### src/rtl/hashmap_core.sv
// hashmap_core: multi-table (cuckoo) hash map with a pipelined lookup path,
// lookup-relative modify/delete with forwarding, and a background insert
// engine that displaces colliding entries round-robin across the tables.
module hashmap_core #(
  parameter int NUM_TABLES    = 2,
  parameter int NUM_ADDR_BITS = 4,
  parameter int NUM_KEY_BITS  = 8,
  parameter int NUM_VAL_BITS  = 8,
  parameter int NUM_PIPES     = 2,
  parameter int EN_INS_SEL    = 1
) (
  input  logic                    clk,
  input  logic                    rst_n,
  input  logic [NUM_KEY_BITS-1:0] f_key,
  input  logic                    insert,
  input  logic [NUM_KEY_BITS-1:0] ins_key,
  input  logic [NUM_VAL_BITS-1:0] ins_value,
  output logic                    busy,
  input  logic                    lookup,
  input  logic [NUM_KEY_BITS-1:0] key,
  input  logic                    modify,
  input  logic                    del,
  input  logic [NUM_VAL_BITS-1:0] mod_value,
  output logic                    valid,
  output logic [NUM_VAL_BITS-1:0] value
);

  localparam int T  = NUM_TABLES;
  localparam int A  = NUM_ADDR_BITS;
  localparam int K  = NUM_KEY_BITS;
  localparam int V  = NUM_VAL_BITS;
  localparam int P  = NUM_PIPES;
  localparam int N  = 1 << A;
  localparam int TW = (T > 1) ? $clog2(T) : 1;
  localparam int NC = (K + A - 1) / A;
  localparam int PW = NC * A;

  // Table i: XOR-fold of (key ^ C_i) into A-bit chunks. Chunk j is rotated by
  // i*j first; a plain fold is linear, so without the rotation keys colliding
  // in one table would collide in every table and cuckoo could never resolve.
  function automatic logic [A-1:0] f_hash(input logic [K-1:0] k, input int t);
    logic [PW-1:0] x;
    logic [A-1:0]  ch;
    logic [A-1:0]  acc;
    int            r;
    x   = PW'(k ^ K'(t * 32'h5B));
    acc = '0;
    for (int j = 0; j < NC; j++) begin
      ch = x[j*A +: A];
      r  = (t * j) % A;
      if (r != 0) ch = (ch << r) | (ch >> (A - r));
      acc = acc ^ ch;
    end
    return acc;
  endfunction

  // Table storage: valid bits are control (reset), key/value are data
  logic         r_tv   [T][N];
  logic [K-1:0] r_tk   [T][N];
  logic [V-1:0] r_tval [T][N];

  // Displacement register of the insert engine
  logic          r_dv;
  logic [TW-1:0] r_dtab;
  logic [K-1:0]  r_dkey;
  logic [V-1:0]  r_dval;

  // Lookup pipeline, stage s holds the lookup issued s+1 cycles ago
  logic         r_req_p [P];
  logic         r_hit_p [P];
  logic [V-1:0] r_val_p [P];
  logic [K-1:0] r_key_p [P];

  logic [A-1:0]  w_l_addr [T];
  logic [A-1:0]  w_m_addr [T];
  logic [A-1:0]  w_e_addr [T];
  logic [A-1:0]  w_f_addr [T];
  logic          w_m_hit_t [T];
  logic          w_m_hit_d;
  logic          w_mod_en;
  logic [K-1:0]  w_mkey;
  logic          w_lk_hit;
  logic [V-1:0]  w_lk_val;
  logic [TW-1:0] w_e_tab;
  logic [TW-1:0] w_e_next;
  logic          w_e_found;
  logic          w_e_place;
  logic          w_stall;
  logic          w_e_go;
  logic          w_accept;
  logic [3:0]    w_f_cnt;

  // Per-table candidate addresses for lookup, modify, insert engine and tracked key
  always_comb begin
    for (int i = 0; i < T; i++) begin
      w_l_addr[i] = f_hash(key, i);
      w_m_addr[i] = f_hash(r_key_p[P-1], i);
      w_e_addr[i] = f_hash(r_dkey, i);
      w_f_addr[i] = f_hash(f_key, i);
    end
  end

  // Searches, insert target selection and modify/insert arbitration
  always_comb begin
    w_mkey    = r_key_p[P-1];
    w_mod_en  = modify && r_req_p[P-1] && r_hit_p[P-1];
    w_m_hit_d = r_dv && (r_dkey == w_mkey);
    w_lk_hit  = r_dv && (r_dkey == key);
    w_lk_val  = w_lk_hit ? r_dval : '0;
    w_e_tab   = r_dtab;
    w_e_found = 1'b0;
    w_f_cnt   = {3'b000, r_dv && (r_dkey == f_key)};
    for (int i = 0; i < T; i++) begin
      w_m_hit_t[i] = r_tv[i][w_m_addr[i]] && (r_tk[i][w_m_addr[i]] == w_mkey);
      if (r_tv[i][w_l_addr[i]] && (r_tk[i][w_l_addr[i]] == key)) begin
        w_lk_hit = 1'b1;
        w_lk_val = r_tval[i][w_l_addr[i]];
      end
      if (r_tv[i][w_f_addr[i]] && (r_tk[i][w_f_addr[i]] == f_key))
        w_f_cnt = w_f_cnt + 4'd1;
      if ((EN_INS_SEL != 0) && !w_e_found && !r_tv[i][w_e_addr[i]]) begin
        w_e_found = 1'b1;
        w_e_tab   = TW'(i);
      end
    end
    w_e_place = !r_tv[w_e_tab][w_e_addr[w_e_tab]];
    // A modify owns the slot (or displacement register) it targets this cycle
    w_stall   = w_mod_en && (w_m_hit_d ||
                (w_m_hit_t[w_e_tab] && (w_m_addr[w_e_tab] == w_e_addr[w_e_tab])));
    w_e_go    = r_dv && !w_stall;
    w_e_next  = (w_e_tab == TW'(T - 1)) ? '0 : w_e_tab + TW'(1);
    w_accept  = insert && !r_dv;
  end

  // Control state: slot valid bits, engine occupancy, lookup pipeline results
  always_ff @(posedge clk or negedge rst_n) begin
    if (!rst_n) begin
      for (int i = 0; i < T; i++)
        for (int j = 0; j < N; j++)
          r_tv[i][j] <= 1'b0;
      r_dv   <= 1'b0;
      r_dtab <= '0;
      for (int s = 0; s < P; s++) begin
        r_req_p[s] <= 1'b0;
        r_hit_p[s] <= 1'b0;
        r_val_p[s] <= '0;
      end
    end else begin
      if (w_accept) begin
        r_dv   <= 1'b1;
        r_dtab <= '0;
      end else if (w_e_go) begin
        r_tv[w_e_tab][w_e_addr[w_e_tab]] <= 1'b1;
        r_dv   <= !w_e_place;
        r_dtab <= w_e_next;
      end else if (w_mod_en && w_m_hit_d && del) begin
        r_dv <= 1'b0;
      end
      for (int i = 0; i < T; i++)
        if (w_mod_en && del && w_m_hit_t[i])
          r_tv[i][w_m_addr[i]] <= 1'b0;
      r_req_p[0] <= lookup;
      if (lookup && w_mod_en && (key == w_mkey)) begin
        r_hit_p[0] <= !del;
        r_val_p[0] <= mod_value;
      end else begin
        r_hit_p[0] <= lookup && w_lk_hit;
        r_val_p[0] <= w_lk_val;
      end
      for (int s = 1; s < P; s++) begin
        r_req_p[s] <= r_req_p[s-1];
        if (r_req_p[s-1] && w_mod_en && (r_key_p[s-1] == w_mkey)) begin
          r_hit_p[s] <= !del;
          r_val_p[s] <= mod_value;
        end else begin
          r_hit_p[s] <= r_hit_p[s-1];
          r_val_p[s] <= r_val_p[s-1];
        end
      end
    end
  end

  // Data state: table keys/values, displacement register contents, lookup keys
  always_ff @(posedge clk) begin
    if (w_accept) begin
      r_dkey <= ins_key;
      r_dval <= ins_value;
    end else if (w_e_go) begin
      r_tk[w_e_tab][w_e_addr[w_e_tab]]   <= r_dkey;
      r_tval[w_e_tab][w_e_addr[w_e_tab]] <= r_dval;
      r_dkey <= r_tk[w_e_tab][w_e_addr[w_e_tab]];
      r_dval <= r_tval[w_e_tab][w_e_addr[w_e_tab]];
    end else if (w_mod_en && w_m_hit_d && !del) begin
      r_dval <= mod_value;
    end
    for (int i = 0; i < T; i++)
      if (w_mod_en && !del && w_m_hit_t[i])
        r_tval[i][w_m_addr[i]] <= mod_value;
    r_key_p[0] <= key;
    for (int s = 1; s < P; s++)
      r_key_p[s] <= r_key_p[s-1];
  end

  // The tracked key never lives in more than one place at once
  a_unique_key: assert property (@(posedge clk) disable iff (!rst_n) w_f_cnt <= 4'd1);

  assign busy  = r_dv;
  assign valid = r_hit_p[P-1];
  assign value = r_val_p[P-1];

endmodule

### config.mk
export PLATFORM = asap7
export DESIGN_NAME = hashmap_core
export DESIGN_NICKNAME = d
export VERILOG_FILES = /design/src/rtl/hashmap_core.sv
export SDC_FILE = /design/constraint.sdc
export NUM_CORES = 1
export LEC_CHECK = 0
export BUFFER_PORTS_ARGS = -buffer_cell BUFx2_ASAP7_75t_R
export CAP_MARGIN = 20
export CORE_MARGIN = 2
export CORE_UTILIZATION = 60
export CORNER = BC
export CTS_BUF_LIST = BUFx4_ASAP7_75t_R BUFx8_ASAP7_75t_R
export CTS_CLUSTER_SIZE = 8
export DETAILED_ROUTE_END_ITERATION = 10
export GPL_ROUTABILITY_DRIVEN = 0
export PLACE_DENSITY = 0.79
export SYNTH_ARGS = -nofsm -noshare
export SYNTH_HDL_FRONTEND = slang
export SYNTH_SLANG_ARGS = --single-unit
### constraint.sdc
# times in ps, capacitances in fF
create_clock -name clk -period 497 [get_ports clk]
set_input_delay 74.55 -clock clk [delete_from_list [all_inputs] [get_ports clk]]
set_output_delay 74.55 -clock clk [all_outputs]
set_load 2 [all_outputs]
### asap7_excerpts/config.mk
# Some lines of asap7/config.mk
# The design's config.mk overrides what is set with ?=.
export DONT_USE_CELLS          = *x1p*_ASAP7* *xp*_ASAP7*
export DONT_USE_CELLS          += SDF* ICG*
export MIN_ROUTING_LAYER       ?= M2
export MIN_CLK_ROUTING_LAYER   ?= M4
export MAX_ROUTING_LAYER       ?= M7
### asap7_excerpts/tech.lef
# Some lines of asap7/lef/asap7_tech_1x_201209.lef
LAYER M1
  TYPE ROUTING ;
  DIRECTION VERTICAL ;
  PITCH 0.036 ;
  WIDTH 0.018 ;
END M1
LAYER M2
  TYPE ROUTING ;
  DIRECTION HORIZONTAL ;
  WIDTH 0.018 ;
  PITCH 0.045 0.036 ;
END M2
LAYER M3
  TYPE ROUTING ;
  DIRECTION VERTICAL ;
  PITCH 0.036 ;
  WIDTH 0.018 ;
END M3
LAYER M4
  TYPE ROUTING ;
  DIRECTION HORIZONTAL ;
  PITCH 0.048 ;
  WIDTH 0.024 ;
END M4
LAYER M5
  TYPE ROUTING ;
  DIRECTION VERTICAL ;
  PITCH 0.048 ;
  WIDTH 0.024 ;
END M5
LAYER M6
  TYPE ROUTING ;
  DIRECTION HORIZONTAL ;
  PITCH 0.064 ;
  WIDTH 0.032 ;
END M6
LAYER M7
  TYPE ROUTING ;
  DIRECTION VERTICAL ;
  PITCH 0.064 ;
  WIDTH 0.032 ;
  TYPE ROUTING ;
  DIRECTION VERTICAL ;
END M7
# Some lines of asap7/lef/asap7sc7p5t_28_R_1x_220121a.lef
SITE asap7sc7p5t
  CLASS CORE ;
  SIZE 0.054 BY 0.270 ;
END asap7sc7p5t
### asap7_excerpts/setRC.tcl
# Some lines of asap7/setRC.tcl
# kohm/um and fF/um, for estimates until the routed wires are extracted.
set_layer_rc -layer M2 -resistance 4.62311E-02 -capacitance 1.84542E-01
set_layer_rc -layer M3 -resistance 3.63251E-02 -capacitance 1.53955E-01
set_layer_rc -layer M4 -resistance 2.03083E-02 -capacitance 1.89434E-01
set_layer_rc -layer M5 -resistance 1.93005E-02 -capacitance 1.71593E-01
set_layer_rc -layer M6 -resistance 1.18619E-02 -capacitance 1.76146E-01
set_layer_rc -layer M7 -resistance 1.25311E-02 -capacitance 1.47030E-01
set_wire_rc -signal -resistance 3.23151E-02 -capacitance 1.73323E-01
set_wire_rc -clock -resistance 5.13971E-02 -capacitance 1.44549E-01
### asap7_excerpts/cells.lib
/* An excerpt, not the whole library; the values are those that the flow read. It holds, for a
   selection of cell families, the type with the most total area after synthesis of run 1. It also
   covers part of the worst setup path after layout of run 1. Some of that path's arcs have their
   delay table, with only the index points near the path's slews and loads. Of an arc's conditions,
   only those that set its delay on the path are kept. Further tables are examples, with their first
   few index points only. All files have the units and conditions of the first. Other cells,
   attributes and tables are omitted. */
/* asap7/lib/NLDM/asap7sc7p5t_AO_RVT_FF_nldm_211120.lib.gz */
library (asap7sc7p5t_AO_RVT_FF_nldm_211120) {
  delay_model : table_lookup;
  capacitive_load_unit (1,ff);
  leakage_power_unit : "1pW";
  time_unit : "1ps";
  voltage_unit : "1V";
  nom_temperature : 0;
  nom_voltage : 0.77;
  operating_conditions (PVT_0P77V_0C) {
    process : 1;
    temperature : 0;
    voltage : 0.77;
  }
  lu_table_template (delay_template_7x7_x1) {
    variable_1 : input_net_transition;
    variable_2 : total_output_net_capacitance;
  }
  cell (AO32x1_ASAP7_75t_R) {
    area : 0.11664;
    pin (Y) {
      direction : output;
      function : "(A1 * A2 * A3) + (B1 * B2)";
      max_capacitance : 46.08;
      timing () {
        related_pin : "B1";
        timing_sense : positive_unate;
        timing_type : combinational;
        when : "(A1 * A2 * !A3 * B2)";
        cell_fall (delay_template_7x7_x1) {
          index_1 ("10, 20");
          index_2 ("0.72, 1.44");
          values ( \
            "21.7358, 24.1981", \
            "24.8288, 27.2882" \
          );
        }
      }
    }
    pin (A1) {
      direction : input;
      capacitance : 0.555933;
      rise_capacitance : 0.551033;
      fall_capacitance : 0.555933;
    }
    pin (A2) {
      direction : input;
      capacitance : 0.469737;
      rise_capacitance : 0.469737;
      fall_capacitance : 0.466388;
    }
    pin (A3) {
      direction : input;
      capacitance : 0.517448;
      rise_capacitance : 0.517448;
      fall_capacitance : 0.513832;
    }
    pin (B1) {
      direction : input;
      capacitance : 0.485909;
      rise_capacitance : 0.485159;
      fall_capacitance : 0.485909;
    }
    pin (B2) {
      direction : input;
      capacitance : 0.443089;
      rise_capacitance : 0.443089;
      fall_capacitance : 0.437955;
    }
  }
}
/* asap7/lib/NLDM/asap7sc7p5t_INVBUF_RVT_FF_nldm_220122.lib.gz */
library (asap7sc7p5t_INVBUF_RVT_FF_nldm_211120) {
  lu_table_template (delay_template_7x7_x1) {
    variable_1 : input_net_transition;
    variable_2 : total_output_net_capacitance;
  }
  cell (BUFx10_ASAP7_75t_R) {
    area : 0.20412;
    pin (Y) {
      direction : output;
      function : "A";
      max_capacitance : 368.64;
      timing () {
        related_pin : "A";
        timing_sense : positive_unate;
        timing_type : combinational;
        cell_fall (delay_template_7x7_x1) {
          index_1 ("20, 40");
          index_2 ("23.04, 46.08, 92.16");
          values ( \
            "26.5795, 32.8028, 44.3868", \
            "32.426, 38.7152, 50.2992" \
          );
        }
      }
    }
    pin (A) {
      direction : input;
      capacitance : 1.3354;
      rise_capacitance : 1.33381;
      fall_capacitance : 1.3354;
    }
  }
}
/* asap7/lib/NLDM/asap7sc7p5t_OA_RVT_FF_nldm_211120.lib.gz */
library (asap7sc7p5t_OA_RVT_FF_nldm_211120) {
  lu_table_template (delay_template_7x7_x1) {
    variable_1 : input_net_transition;
    variable_2 : total_output_net_capacitance;
  }
  power_lut_template (power_template_7x7_x1) {
    variable_1 : input_transition_time;
    variable_2 : total_output_net_capacitance;
  }
  cell (OA211x2_ASAP7_75t_R) {
    area : 0.11664;
    leakage_power () {
      value : 109.87;
    }
    pin (Y) {
      direction : output;
      function : "(A1 * B * C) + (A2 * B * C)";
      max_capacitance : 92.16;
      internal_power () {
        related_pin : "C";
        when : "(!A1 * A2 * B)";
        rise_power (power_template_7x7_x1) {
          index_1 ("5, 10");
          index_2 ("1.44, 2.88, 5.76");
          values ( \
            "0.241871, 0.248194, 0.257926", \
            "0.239628, 0.245737, 0.255553" \
          );
        }
      }
    }
    pin (A1) {
      direction : input;
      capacitance : 0.541166;
      rise_capacitance : 0.536639;
      fall_capacitance : 0.541166;
    }
    pin (A2) {
      direction : input;
      capacitance : 0.570419;
      rise_capacitance : 0.570067;
      fall_capacitance : 0.570419;
    }
    pin (B) {
      direction : input;
      capacitance : 0.437017;
      rise_capacitance : 0.437017;
      fall_capacitance : 0.430291;
    }
    pin (C) {
      direction : input;
      capacitance : 0.447261;
      rise_capacitance : 0.447261;
      fall_capacitance : 0.439142;
    }
  }
  cell (OA21x2_ASAP7_75t_R) {
    area : 0.10206;
    pin (Y) {
      direction : output;
      function : "(A1 * B) + (A2 * B)";
      max_capacitance : 92.16;
      timing () {
        related_pin : "B";
        timing_sense : positive_unate;
        timing_type : combinational;
        when : "(A1 * !A2)";
        cell_rise (delay_template_7x7_x1) {
          index_1 ("5, 10, 20");
          index_2 ("1.44, 2.88");
          values ( \
            "16.2206, 18.7715", \
            "17.1387, 19.688", \
            "18.9316, 21.4773" \
          );
        }
      }
    }
    pin (A1) {
      direction : input;
      capacitance : 0.618357;
      rise_capacitance : 0.61012;
      fall_capacitance : 0.618357;
    }
    pin (A2) {
      direction : input;
      capacitance : 0.64849;
      rise_capacitance : 0.64849;
      fall_capacitance : 0.648421;
    }
    pin (B) {
      direction : input;
      capacitance : 0.636321;
      rise_capacitance : 0.636321;
      fall_capacitance : 0.629252;
    }
  }
}
/* asap7/lib/NLDM/asap7sc7p5t_SIMPLE_RVT_FF_nldm_211120.lib.gz */
library (asap7sc7p5t_SIMPLE_RVT_FF_nldm_250407) {
  lu_table_template (delay_template_7x7) {
    variable_1 : input_net_transition;
    variable_2 : total_output_net_capacitance;
  }
  cell (NAND2x1_ASAP7_75t_R) {
    area : 0.08748;
    cell_leakage_power : 73.0228;
    leakage_power () {
      value : 73.0228;
    }
    pin (Y) {
      direction : output;
      function : "(!A) + (!B)";
      max_capacitance : 46.08;
    }
    pin (A) {
      direction : input;
      capacitance : 1.07898;
      rise_capacitance : 1.07898;
      fall_capacitance : 1.04531;
    }
    pin (B) {
      direction : input;
      capacitance : 1.08055;
      rise_capacitance : 1.07894;
      fall_capacitance : 1.08055;
    }
  }
  cell (NAND2x2_ASAP7_75t_R) {
    area : 0.1458;
    pin (Y) {
      direction : output;
      function : "(!A) + (!B)";
      max_capacitance : 92.16;
      timing () {
        related_pin : "A";
        timing_sense : negative_unate;
        timing_type : combinational;
        cell_rise (delay_template_7x7) {
          index_1 ("10, 20, 40, 80");
          index_2 ("2.88, 5.76, 11.52");
          values ( \
            "11.3785, 15.3199, 23.0438", \
            "14.6549, 18.7669, 26.515", \
            "19.5022, 24.8643, 33.517", \
            "26.5498, 33.5988, 44.9362" \
          );
        }
      }
    }
    pin (A) {
      direction : input;
      capacitance : 2.09909;
      rise_capacitance : 2.09909;
      fall_capacitance : 2.03619;
    }
    pin (B) {
      direction : input;
      capacitance : 2.22176;
      rise_capacitance : 2.21795;
      fall_capacitance : 2.22176;
    }
  }
  cell (OR4x1_ASAP7_75t_R) {
    area : 0.10206;
    pin (Y) {
      direction : output;
      function : "(A) + (B) + (C) + (D)";
      max_capacitance : 46.08;
      timing () {
        related_pin : "A";
        timing_sense : positive_unate;
        timing_type : combinational;
        cell_fall (delay_template_7x7) {
          index_1 ("20, 40, 80, 160");
          index_2 ("0.72, 1.44, 2.88");
          values ( \
            "25.4538, 28.3186, 33.0125", \
            "30.3312, 33.297, 38.0753", \
            "37.6556, 40.5978, 45.3613", \
            "48.9856, 52.0806, 56.9736" \
          );
        }
      }
    }
    pin (A) {
      direction : input;
      capacitance : 0.65693;
      rise_capacitance : 0.65693;
      fall_capacitance : 0.65538;
    }
    pin (B) {
      direction : input;
      capacitance : 0.613645;
      rise_capacitance : 0.602144;
      fall_capacitance : 0.613645;
    }
    pin (C) {
      direction : input;
      capacitance : 0.612334;
      rise_capacitance : 0.599666;
      fall_capacitance : 0.612334;
    }
    pin (D) {
      direction : input;
      capacitance : 0.630443;
      rise_capacitance : 0.61667;
      fall_capacitance : 0.630443;
    }
  }
}
/* asap7/lib/NLDM/asap7sc7p5t_SEQ_RVT_FF_nldm_220123.lib */
library (asap7sc7p5t_SEQ_RVT_FF_nldm_220123) {
  lu_table_template (delay_template_7x7) {
    variable_1 : input_net_transition;
    variable_2 : total_output_net_capacitance;
  }
  power_lut_template (passive_power_template_7x1) {
    variable_1 : input_transition_time;
  }
  cell (DFFHQNx1_ASAP7_75t_R) {
    area : 0.2916;
    leakage_power () {
      value : 150.698;
    }
    pin (QN) {
      direction : output;
      function : "IQN";
      max_capacitance : 46.08;
      timing () {
        related_pin : "CLK";
        timing_sense : non_unate;
        timing_type : rising_edge;
        cell_rise (delay_template_7x7) {
          index_1 ("10, 20");
          index_2 ("5.76, 11.52");
          values ( \
            "53.2093, 69.1807", \
            "55.7888, 71.7458" \
          );
        }
      }
    }
    pin (CLK) {
      direction : input;
      capacitance : 0.52201;
      rise_capacitance : 0.517449;
      fall_capacitance : 0.52201;
      internal_power () {
        when : "(!D * !QN)";
        fall_power (passive_power_template_7x1) {
          index_1 ("5, 10");
          values ( \
            "0.729938, 0.724046" \
          );
        }
      }
    }
    pin (D) {
      direction : input;
      capacitance : 0.62135;
      rise_capacitance : 0.62135;
      fall_capacitance : 0.619256;
    }
    ff (IQN,IQNN) {
      clocked_on : "CLK";
      next_state : "!D";
    }
  }
}
Word level (Yosys, flattened, before mapping) --
Memory sizes are Yosys's and may differ from the RTL's. Cells that the tools add are included.
Storage, ports and cells: register bits after elaboration 70, RAM bits 528, output and inout bits 10, word-level logic and storage cells 235, memories 3
Memory list:
- r_tk | words 2, bits a word 128, rd ports 3, clocked after memory_dff 0, wr ports 1, RTL line 59 | logic [K-1:0] r_tk [T][N];
- r_tval | words 2, bits a word 128, rd ports 3, clocked after memory_dff 0, wr ports 3, RTL line 60 | logic [V-1:0] r_tval [T][N];
- r_key_p | words 2, bits a word 8, rd ports 2, clocked after memory_dff 0, wr ports 2, RTL line 72 | logic [K-1:0] r_key_p [P];
Operators by class: add/sub/neg operators 1, order comparisons 12, eq/ne operators 9, muxes and demuxes 104, bitwise operators 25, reduce and logical (&&, ||, !) cells 39
Operators with widths (count):
- 128-bit 2-to-1 mux | 3
- 8-bit binary-select mux with 4-bit select | 8
- 8-bit 2-to-1 mux | 29
- 8-bit demux with 4-bit select | 3
- 16-bit 2-to-1 mux | 6
- 8-bit equality test | 8
- 32-bit 2-to-1 mux | 2
- 1-bit 2-to-1 mux | 36
- 5-bit >= comparator (second input constant) | 7
- 4-bit inverter with 5-bit output | 7
- 16-bit AND | 2
- 16-bit inverter | 2
- 32-bit bitwise OR | 1
- 1-bit logical AND | 31
- 1-bit binary-select mux with 4-bit select | 7
- 4-bit 2-to-1 mux | 6
- 4-bit bitwise XOR | 6
- 16-bit demux with 1-bit select | 1
- 5-bit by 1-bit < comparator with 1-bit output (second input constant) | 3
- 5-bit inverter | 3
- 1-bit demux with 4-bit select | 3
- 4-bit by 1-bit bitwise OR with 4-bit output | 3
- 3-bit nonzero test | 2
- 4-bit equality test | 1
- other kinds (7) | 10

Depth between registers and ports, before layout --
Gate-level depths: netlist of run 1.
depth in word-level cells 26, gate-level depth with buffers 18

Least setup slack after synthesis of run 1 --
OpenSTA, ideal clock, no wires.
kind in2reg, start point in key[7], end point reg r_val_p[10] (netlist name), library setup time 6.2 ps, data arrival time 428.1 ps, data required time 490.8 ps, slack 62.8 ps, stages on the path 16, path through BUFx2 XNOR2x2 BUFx2 BUFx2 BUFx2 OA211x2 AOI21x1 AO21x1 OA21x2 XNOR2x2 OR5x1 BUFx2 BUFx2 AOI211x1 AO31x2 OAI21x1
Between the ends: longest elaborated chain between the ends 10, elaborated cells on any way between the ends 35, those cells by class eq/ne (4); mux (22); bitwise (5); reduce/logical (4)
RTL lines:
- start: declaration | RTL line 20 | input logic [NUM_KEY_BITS-1:0] key,
- 4-bit bitwise XOR or 4-bit by 1-bit bitwise OR with 4-bit output (tied branches) | RTL line 52, 51
- 4-bit inverter with 5-bit output (not written as such) or 4-bit bitwise XOR (tied branches) | RTL line 115, 117, 52
- 8-bit binary-select mux with 4-bit select or 4-bit inverter with 5-bit output (tied branches) | RTL line 115, 117
- 8-bit 2-to-1 mux (not written as such) or 8-bit binary-select mux with 4-bit select (tied branches) | RTL line 115 | if (r_tv[i][w_l_addr[i]] && (r_tk[i][w_l_addr[i]] == key)) begin
- 8-bit 2-to-1 mux (not written as such) | RTL line 115
- 8-bit equality test or 8-bit 2-to-1 mux (tied branches) | RTL line 115
- 1-bit logical AND or 8-bit equality test (tied branches) | RTL line 115
- 8-bit 2-to-1 mux or 1-bit logical AND (tied branches) | RTL line 115
- 8-bit 2-to-1 mux | RTL line 115
- 8-bit 2-to-1 mux * | RTL line 163 | if (lookup && w_mod_en && (key == w_mkey)) begin
- end signal: indexed assignment | RTL line 174 | r_val_p[s] <= mod_value;
- end signal: indexed assignment | RTL line 177 | r_val_p[s] <= r_val_p[s-1];
- end: declaration | RTL line 71 | logic [V-1:0] r_val_p [P];
Mark *: on every way between the ends. The rest lies on a longest branch, timed or not. The select of a mux whose other input is x is not followed. A chain may end at the register's enable or synchronous reset.

Worst setup path after layout of run 1 --
start point reg r_dkey[2], end point reg r_dkey[1]
Between the ends: longest elaborated chain between the ends 19, elaborated cells on any way between the ends 40, those cells by class eq/ne (2); mux (22); bitwise (6); reduce/logical (9); memory (1)
RTL lines:
- start: declaration | RTL line 65 | logic [K-1:0] r_dkey;
- start signal: assignment | RTL line 186 | r_dkey <= ins_key;
- start signal: assignment | RTL line 191 | r_dkey <= r_tk[w_e_tab][w_e_addr[w_e_tab]];
- parallel branches: the longest is 19 deep, another holds 4-bit inverter with 5-bit output
Parallel ways; which one is timed is not known. The select of a mux whose other input is x is not followed.

Use of the excerpt's cells after synthesis of run 1 --
Cells by type:
- DFFHQNx1 | count 544, area 158.630 sq um
- OA211x2 | count 551, area 64.269 sq um
- NAND2x1 | count 636, area 55.637 sq um
- OA21x2 | count 132, area 13.472 sq um
- AO32x1 | count 47, area 5.482 sq um
- NAND2x2 | count 23, area 3.353 sq um
- OR4x1 | count 32, area 3.266 sq um
- other types (39) | count 3057, area 302.914 sq um
- all cells | count 5022, area 607.024 sq um

Slew, load and delay along the final worst setup path of run 1 --
Loads are pin plus wire capacitance. Wire resistance can move a delay away from a plain table lookup.
Launch: kind reg2reg, clock arrival at the launching flip-flop 73.9 ps
Arcs:
- DFFHQNx1 | timing arc CLK to QN, edges rise to rise, wire delay to the input 0.0 ps, input transition 10.3 ps, load 9.10 fF, arc delay 61.5 ps, output arrival 135.4 ps
- XNOR2x2 | timing arc A to Y, edges rise to fall, wire delay to the input 2.2 ps, input transition 64.5 ps, load 8.33 fF, arc delay 43.7 ps, output arrival 181.3 ps
- AND2x2 | timing arc B to Y, edges fall to fall, wire delay to the input 1.2 ps, input transition 28.1 ps, load 3.98 fF, arc delay 24.1 ps, output arrival 206.6 ps
- AO33x2 | timing arc B1 to Y, edges fall to fall, wire delay to the input 0.2 ps, input transition 14.6 ps, load 1.08 fF, arc delay 29.0 ps, output arrival 235.8 ps
- OR5x2 | timing arc E to Y, edges fall to fall, wire delay to the input 0.1 ps, input transition 10.1 ps, load 9.73 fF, arc delay 54.3 ps, output arrival 290.2 ps
- BUFx10 | timing arc A to Y, edges fall to fall, wire delay to the input 0.2 ps, input transition 39.0 ps, load 33.21 fF, arc delay 30.2 ps, output arrival 320.6 ps
- NAND2x2 | timing arc A to Y, edges fall to rise, wire delay to the input 9.4 ps, input transition 39.6 ps, load 6.87 fF, arc delay 25.8 ps, output arrival 355.8 ps
- BUFx6f | timing arc A to Y, edges rise to rise, wire delay to the input 1.9 ps, input transition 33.2 ps, load 40.33 fF, arc delay 21.3 ps, output arrival 379.0 ps
- OA22x2 | timing arc A2 to Y, edges rise to rise, wire delay to the input 43.7 ps, input transition 139.6 ps, load 0.73 fF, arc delay 33.4 ps, output arrival 456.1 ps
- OA21x2 | timing arc B to Y, edges rise to rise, wire delay to the input 0.1 ps, input transition 9.8 ps, load 1.38 fF, arc delay 17.0 ps, output arrival 473.1 ps
- AOI211x1 | timing arc A2 to Y, edges rise to fall, wire delay to the input 0.1 ps, input transition 10.3 ps, load 3.50 fF, arc delay 24.1 ps, output arrival 497.4 ps
- OR4x1 | timing arc A to Y, edges fall to fall, wire delay to the input 1.0 ps, input transition 43.0 ps, load 2.38 fF, arc delay 36.6 ps, output arrival 535.0 ps
- OR3x1 | timing arc C to Y, edges fall to fall, wire delay to the input 0.8 ps, input transition 19.9 ps, load 1.73 fF, arc delay 25.6 ps, output arrival 561.5 ps
- AO32x1 | timing arc B1 to Y, edges fall to fall, wire delay to the input 0.4 ps, input transition 15.0 ps, load 0.70 fF, arc delay 23.2 ps, output arrival 585.1 ps
End of the path: data arrival time 585.1 ps, data required time 569.4 ps, slack -15.8 ps

==> flow_metrics.py, run 1 <==
metrics = {
    "final_layout": {
        "drive_gt1_frac": 0.353,
        "num_antenna_cells": 0,
        "fin_nets": 5018,
        "syn_to_final_growth_pct": 3.05,
    },
    "timing": {
        "finalSetupViolCount": 16,
        "fin_crit_ps": 513,
        "clock-skew-final_ps": 6.32,
        "fin_hold_ws_ps": 10.3,
        "period_share": 1.03,
        "hold_viol": 0,
        "clock.fmax_mhz": 1950,
        "tightestPinTransition_ps": 228,
        "drv_slew": 0,
        "slew_headroom": 0.288,
        "fin_ws_ps": -15.8,
        "rsz0062_at_grt": "false",
    },
    "setup_path": {
        "critPathLaunchType": "flop",
        "end_kind": "flop",
        "crit_arrival_ps": 585,
        "critPathKind": "reg -> reg",
        "rr_startpoint": "r_dkey[2]",
        "path_max_fanout": 41,
        "required_ps": 569,
        "r2r_cells": 13,
        "r2r_slack_ps": -16,
        "reg2reg_to": "r_dkey[1]",
    },
    "drt": {
        "drc": 0,
        "drt-initial-drc-count": 1966,
        "wl_m3_um": 9470,
        "wl_um": 20700,
        "route.m4.wl_um": 3910,
        "dr.pass1.iters": 8,
        "wl_per_cell_um": 3.91,
        "routed_via_density": 9.96,
        "vias": 52644,
        "drtAntennaViolNets": 0,
        "wl_m2_um": 5700,
    },
    "grt": {
        "grt_max_degree": 69,
        "groute.layer.m4.usage": 0.0712,
        "grt_pass1_wl_um": 28500,
        "grt_usage": 0.185,
        "grtUsagem3": 0.362,
        "grt_pass1_vias": 43698,
        "top_usage_layer": "M2",
        "grt_overflow": 0,
        "m2_usage": 0.394,
    },
    "logic_synthesis": {
        "netlist_instances": 5022,
        "yosys-top-cells-area": "DFFHQNx1 (26%), OA211x2 (11%), NAND2x1 (9.2%)",
        "async_flop_share": 0.0903,
        "ys_ff_latch": 598,
        "ys_warn_count": 1,
        "synth_top_flop_cell": "DFFHQNx1",
        "synth_largest_area_cell": "DFFHQNx1",
        "yosysUniqueCellTypes": 46,
        "syn_area_per_cell_um2": 0.121,
        "synth_top_area_frac": 0.261,
        "seq_area_frac_synth": 0.295,
        "synth_area_um2": 607,
    },
    "cts": {
        "clock-sinks": 598,
        "path_clk_slew_ps": 11,
        "cts_tree": "built",
        "htreeDepth": 3,
        "cts_buffers": 84,
        "clock_latency_ps": 76,
        "clock_path_buffers": 3,
        "clockRootBuffer": "BUFx8",
    },
    "floorplan": {
        "die-area_um2": 1280,
        "core_area_um2": 1000,
        "initial_core_util": 0.605,
        "rows": 117,
        "die_height_um": 35.8,
        "chipWidth_um": 35.8,
        "io_pins": 56,
    },
    "worst_hold_path": {
        "hp-class": "in -> reg",
        "whs_path_depth": 1,
        "hold_end": "r_key_p[0][5]",
        "holdCritStartpoint": "key[5]",
    },
    "status": {
        "violations": "setup timing",
        "status": "finished with violations",
    },
    "flow_run": {
        "cap_viol_max_count": 0,
    },
    "placement": {
        "io_buffers": 47,
        "dp.final_hpwl_um": 15300,
    },
}
-- layout by cell type (no fill, tap or decap), types with 218 or more instances in the layout --
cell,netlist,routed
OA211x2,551,551
AND2x2,341,340
AOI21x1,218,218
AND3x1,280,280
NAND2x1,636,629
INVx1,400,400
OR3x1,451,451
AO21x1,229,229
DFFHQNx1,544,542
-- metal layers --
| layer | vias to the layer above | share of wire |
|---|---|---|
| M1 | 17690 | - |
| M2 | 27635 | 0.28 |
| M3 | 6285 | 0.46 |
| M4 | 957 | 0.19 |
| M5 | 66 | 0.072 |
| M6 | 11 | 0.0036 |
| M7 | - | 0.0019 |
-- worst max-delay path by stage --
stage | startpoint | to | cells after the start
2_1_floorplan | key[7] | r_val_p[10] | 16
3_3_place_gp | r_key_p[0][15] | r_dkey[5] | 14
3_5_place_dp | r_key_p[0][15] | r_tk[1][21] | 14
4_1_cts | r_key_p[0][15] | r_tk[1][21] | 14
5_1_grt | r_dkey[1] | r_dkey[1] | 14
6_report | r_dkey[2] | r_dkey[1] | 13
-- worst max-delay path, cell delays in order (launching register included) --
cell and delay [ps]:
DFFHQNx1 62, XNOR2x2 44, AND2x2 24, AO33x2 29, OR5x2 54, BUFx10 30, NAND2x2 26, BUFx6f 21
OA22x2 33, OA21x2 17, AOI211x1 24, OR4x1 37, OR3x1 26, AO32x1 23
-- area by class of cell --
cell class,instances,area (µm²)
multi-input cells,3578,376
repair buffers,252,24.3
clock inverters,4,0.321
flip-flops and latches,598,179
clock buffers,104,17.0
tie cells,54,2.36
inverters,404,17.7
well taps,293,8.54
fillers,5265,378
-- synthesized netlist by cell type (2+ instances only) --
cell / n
AND2x2: 341
AND2x4: 4
AND3x1: 280
AND3x2: 6
AND4x1: 24
AND4x2: 2
AND5x1: 7
AO21x1: 229
AO221x1: 17
AO22x1: 5
AO31x2: 4
AO32x1: 47
AO33x2: 6
AOI211x1: 12
AOI21x1: 218
AOI221x1: 41
AOI22x1: 17
BUFx2: 356
BUFx3: 60
BUFx4f: 9
BUFx6f: 15
DFFASRHQNx1: 54
DFFHQNx1: 544
INVx1: 400
INVx2: 4
NAND2x1: 636
NAND2x2: 23
NAND3x1: 15
NOR2x1: 37
NOR3x1: 8
OA211x2: 551
OA21x2: 132
OA222x2: 17
OA22x2: 155
OA33x2: 9
OAI21x1: 54
OAI22x1: 53
OR2x2: 34
OR3x1: 451
OR4x1: 32
OR5x1: 11
XNOR2x2: 58
XOR2x2: 41
-- state kept, by name, summed over array words and instances, names as in the netlist --
signal	cells
valid	1
r_tk	256
r_key_p	16
r_dkey	8
r_dtab	1
r_req_p	2
r_tval	256
r_val_p	8
r_hit_p	1
busy	1
value	8
r_dval	8
r_tv	32
-- stage by stage --
step	setup slack (ps)	utilization	area [µm²]	TNS, ps	cells
after CTS	3.45	0.622	624	0	5275
after global placement	6.02	0.605	607	0	5166
final	-15.8	0.624	626	-50.6	5287
after floorplan	62.8	-	609	0	5075
after detailed placement	1.92	0.605	607	0	5166
after global routing	0.0913	0.624	626	0	5287
-- timing repair --
action | 4_1_cts | 5_1_grt
hold endpoints to repair | 1 | 0
resized for setup | 0 | 9
endpoints found under the setup margin | 0 | 143
hold buffers | 1 | 0
setup buffers | 0 | 12
-- logic make-up after synthesis --
logic type | after synthesis | share of synthesized area
simple gates | 1911 | 0.283
compound gates | 1568 | 0.309
buf+inv | 845 | 0.0864
flops | 598 | 0.295
xor+xnor | 99 | 0.0262
other cells | 1 | 0.0000721
Power of run 1 is not shown: default switching activity piles up to over one toggle a cycle in this logic, so the estimate is an artifact.
==> inputs of run 2 (changes only) <==
--- a/config.mk
+++ b/config.mk
@@ -10,7 +10,6 @@
 export CORE_MARGIN = 2
 export CORE_UTILIZATION = 60
 export CORNER = BC
-export CTS_BUF_LIST = BUFx4_ASAP7_75t_R BUFx8_ASAP7_75t_R
 export CTS_CLUSTER_SIZE = 8
 export DETAILED_ROUTE_END_ITERATION = 10
 export GPL_ROUTABILITY_DRIVEN = 0
==> flow_metrics.py, run 2 (synthesis gave the netlist of run 1 again) <==
metrics = {
    "grt": {
        "groute.layer.m4.usage": 0.0741,
        "grt_max_degree": 69,
        "grt_pass1_wl_um": 28700,
        "grt_usage": 0.186,
        "grt_pass1_vias": 43975,
        "top_usage_layer": "M2",
        "m2_usage": 0.393,
        "grt_overflow": 0,
        "grtUsagem3": 0.364,
    },
    "final_layout": {
        "layout.cells.non_filler": 5288,
        "fin_nets": 5019,
        "layout_commonest_cell": "NAND2x1",
        "syn_to_final_growth_pct": 4.99,
        "final_cell_mix": "NAND2x1 (629), OA211x2 (551), DFFHQNx1 (540)",
        "num_antenna_cells": 0,
        "fillers": 5155,
        "drive_gt1_frac": 0.353,
    },
    "worst_hold_path": {
        "holdCritStartpoint": "lookup",
        "hold_end": "r_req_p[1]",
        "whs_path_depth": 2,
        "hp-class": "in -> reg",
    },
    "timing": {
        "finalSetupViolCount": 45,
        "drv_slew": 0,
        "clock.fmax_mhz": 1980,
        "hold_viol": 0,
        "fin_crit_ps": 504,
        "slew_headroom": 0.279,
        "fin_hold_ws_ps": 5.36,
        "clock-skew-final_ps": 10.3,
        "period_share": 1.01,
        "fin_ws_ps": -6.81,
        "tightestPinTransition_ps": 231,
    },
    "placement": {
        "dp_cells": 5166,
        "dp.final_hpwl_um": 15300,
        "io_buffers": 47,
    },
    "drt": {
        "dr.pass1.iters": 5,
        "drc": 0,
        "vias": 52761,
        "routed_via_density": 9.98,
        "drt-initial-drc-count": 2092,
        "wl_per_cell_um": 3.93,
        "drtAntennaViolNets": 0,
        "wl_um": 20800,
    },
    "setup_path": {
        "r2r_slack_ps": -7,
        "critPathLaunchType": "flop",
        "critPathKind": "reg -> reg",
        "end_kind": "flop",
        "required_ps": 570,
        "path_max_fanout": 24,
        "rr_startpoint": "r_key_p[0][9]",
        "crit_arrival_ps": 576,
        "r2r_cells": 13,
        "reg2reg_to": "r_tval[1][3]",
    },
    "floorplan": {
        "die-area_um2": 1280,
        "core_area_um2": 1000,
        "io_pins": 56,
        "initial_core_util": 0.605,
        "rows": 117,
        "chipWidth_um": 35.8,
        "die_height_um": 35.8,
    },
    "cts": {
        "cts_buffers": 84,
        "clock_path_buffers": 3,
        "clock-sinks": 598,
        "path_clk_slew_ps": 11,
        "clock_latency_ps": 84,
        "cts_tree": "built",
        "clockRootBuffer": "BUFx8",
        "htreeDepth": 3,
    },
    "status": {
        "violations": "setup timing",
        "status": "finished with violations",
    },
    "flow_run": {
        "cap_viol_max_count": 0,
    },
}
run 2: cell types whose count changed in the layout (fill, tap and decap cells not counted), moves of 17 or more:
cell | before | now
BUFx16f | 0 | 78
BUFx8 | 87 | 9
BUFx2 | 48 | 65
BUFx4 | 17 | 0
run 2: worst max-delay path by stage:
stage	to	slack, ps	from	cells after the start
after CTS	r_tk[1][21]	9	r_key_p[0][8]	15
after floorplan	r_val_p[10]	63	key[7]	16
final	r_tval[1][3]	-7	r_key_p[0][9]	13
after global routing	r_tk[1][21]	-0.3	r_key_p[0][9]	13
after detailed placement	r_tk[1][21]	2	r_key_p[0][15]	14
after global placement	r_dkey[5]	6	r_key_p[0][15]	14
run 2: layer usage:
layer	up-vias	routed length (µm)
M1	17692	-
M2	27822	5750
M3	6212	9560
M4	960	3890
M5	64	1480
M6	11	57
M7	-	30
run 2: layout make-up:
class                           instances  area, µm²  share of cell area
Timing Repair Buffer                  253       24.3              0.0382
Tie cell                               54       2.36             0.00371
Sequential cell                       598        179               0.281
Clock inverter                          4       1.05             0.00165
Multi-Input combinational cell       3578        376               0.590
Clock buffer                          104       27.9              0.0437
Inverter                              404       17.7              0.0278
Tap cell                              293       8.54              0.0134
run 2: timing repair:
item / 4_1_cts / 5_1_grt
gates resized for setup: 1 / 11
pin swaps: 0 / 9
setup buffers: 0 / 12
endpoints found under the setup margin: 1 / 107
endpoints found under the hold margin: 2 / 0
hold buffers: 2 / 0
cloned: 0 / 0
run 2: metrics by stage:
| step | setup slack (ps) | cell area [µm²] | utilization | setup TNS, ps |
|---|---|---|---|---|
| 2_1_floorplan | 62.8 | 609 | - | 0 |
| 3_3_place_gp | 6.02 | 607 | 0.605 | 0 |
| 3_5_place_dp | 1.92 | 607 | 0.605 | 0 |
| 4_1_cts | 9.00 | 636 | 0.634 | 0 |
| 5_1_grt | -0.267 | 637 | 0.635 | -0.267 |
| 6_report | -6.81 | 637 | 0.635 | -126 |
run 2: worst max-delay path: stages (launching register included):
cell and delay (ps):
DFFHQNx1 62, XNOR2x2 56, AND2x2 40, AO32x1 29, OR4x1 30, XNOR2x2 21, AND5x1 33, AND5x1 38
OAI21x1 21, BUFx6f 24, AND4x1 22, BUFx3 24, OR3x1 27, OA211x2 27
Power of run 2 is left out for the same reason.
==> inputs of run 3 (changes only) <==
==> constraint.sdc (replaced) <==
# times in ps, capacitances in fF
create_clock -name clk -period 570 [get_ports clk]
set_input_delay 85.5 -clock clk [delete_from_list [all_inputs] [get_ports clk]]
set_output_delay 85.5 -clock clk [all_outputs]
set_load 2 [all_outputs]
==> flow_metrics.py, run 3 (synthesis gave the netlist of run 1 again) <==
metrics = {
    "setup_path": {
        "r2r_cells": 14,
        "critPathLaunchType": "flop",
        "crit_arrival_ps": 632,
        "required_ps": 643,
        "path_max_fanout": 31,
        "rr_startpoint": "r_key_p[0][15]",
        "r2r_slack_ps": 11,
        "end_kind": "flop",
        "reg2reg_to": "r_tval[1][2]",
        "critPathKind": "reg -> reg",
    },
    "timing": {
        "fin_crit_ps": 559,
        "clock-skew-final_ps": 10.7,
        "period_share": 0.980,
        "rsz0062_at_grt": "false",
        "clock.fmax_mhz": 1790,
        "drv_slew": 0,
        "slew_headroom": 0.148,
        "finalSetupViolCount": 0,
        "tightestPinTransition_ps": 273,
        "hold_viol": 0,
        "tns_ps": 0,
    },
    "cts": {
        "cts_buffers": 84,
        "htreeDepth": 3,
        "clock-sinks": 598,
        "clock_latency_ps": 86,
        "clock_path_buffers": 3,
        "cts_tree": "built",
        "clockRootBuffer": "BUFx8",
        "ctsResizeCount": 0,
        "path_clk_slew_ps": 8,
    },
    "worst_hold_path": {
        "holdCritStartpoint": "lookup",
        "whs_path_depth": 2,
        "hold_end": "r_req_p[1]",
        "hp-class": "in -> reg",
    },
    "drt": {
        "wl_um": 20700,
        "drt-initial-drc-count": 1895,
        "routed_via_density": 10.1,
        "drc": 0,
        "route.m4.wl_um": 3780,
        "wl_per_cell_um": 3.97,
        "drtAntennaViolNets": 0,
        "wl_m2_um": 5770,
        "wl_m3_um": 9590,
        "dr.pass1.iters": 5,
        "vias": 52422,
    },
    "floorplan": {
        "initial_core_util": 0.605,
        "chipWidth_um": 35.8,
        "core_area_um2": 1000,
        "die_height_um": 35.8,
        "rows": 117,
        "die-area_um2": 1280,
        "io_pins": 56,
    },
    "status": {
        "status": "completed",
    },
    "grt": {
        "grt_pass1_wl_um": 28400,
        "grt_max_degree": 65,
        "grt_overflow": 0,
        "grt_pass1_vias": 43479,
        "grt_usage": 0.184,
    },
    "placement": {
        "dp.final_hpwl_um": 15000,
        "io_buffers": 47,
    },
    "final_layout": {
        "ff_latch_area_um2": 179,
        "drive_gt1_frac": 0.341,
        "num_antenna_cells": 0,
        "multi_input_area_um2": 376,
        "layout_commonest_cell": "NAND2x1",
        "syn_to_final_growth_pct": 3.48,
        "final_cell_mix": "NAND2x1 (632), OA211x2 (551), DFFHQNx1 (544)",
        "fin_nets": 4942,
        "fillers": 5216,
    },
    "flow_run": {
        "cap_viol_max_count": 0,
    },
}
[run 3: stage by stage]
stage,utilization,instances,setup WS (ps),hold WS [ps],area (µm²)
after global placement,0.598,5102,39.5,33.2,600
after global routing,0.626,5211,5.87,9.87,628
after floorplan,-,5075,125,32.6,609
after CTS,0.626,5211,35.2,10.7,628
final,0.626,5211,11.2,13.9,628
after detailed placement,0.598,5102,38.8,33.7,600
[run 3: metal layers]
metal	share of wire	global-route usage
M2	0.28	0.387
M3	0.46	0.364
M4	0.18	0.0733
M5	0.066	0.0741
M6	0.0035	0.00143
M7	0.0051	0.00900
[run 3: layout make-up]
class,count,area share
tie cells,54,0.00376
inverters,404,0.0282
multi-input cells,3578,0.598
repair buffers,176,0.0255
well taps,293,0.0136
flip-flops and latches,598,0.285
clock inverters,5,0.00153
clock buffers,103,0.0439
[run 3: worst max-delay path by stage]
stage          depth (start not counted)  slack, ps           start              to
6_report                              14         11  r_key_p[0][15]    r_tval[1][2]
2_1_floorplan                         16        125          key[7]     r_val_p[10]
4_1_cts                               13         35       r_dkey[1]  r_tval[0][108]
3_3_place_gp                          13         40       r_dkey[1]   r_tval[0][76]
5_1_grt                               13          6       r_dkey[1]   r_tval[0][76]
3_5_place_dp                          13         39       r_dkey[1]   r_tval[0][76]
[run 3: repair_timing]
action / in CTS / in global routing
hold buffers: 1 / 0
endpoints found under the hold margin: 1 / 0
setup buffers: 0 / 0
[run 3: worst max-delay path, cell delays in order (launching register included)]
cell      delay [ps]
DFFHQNx1          71
XOR2x2            54
AND2x2            47
AO32x1            31
AO22x1            19
OR4x1             28
XOR2x2            26
AND5x1            32
AND3x1            25
OAI21x1           16
BUFx3             36
AND4x1            30
BUFx3             24
OR3x1             27
OA211x2           27
Power of run 3 is left out for the same reason.
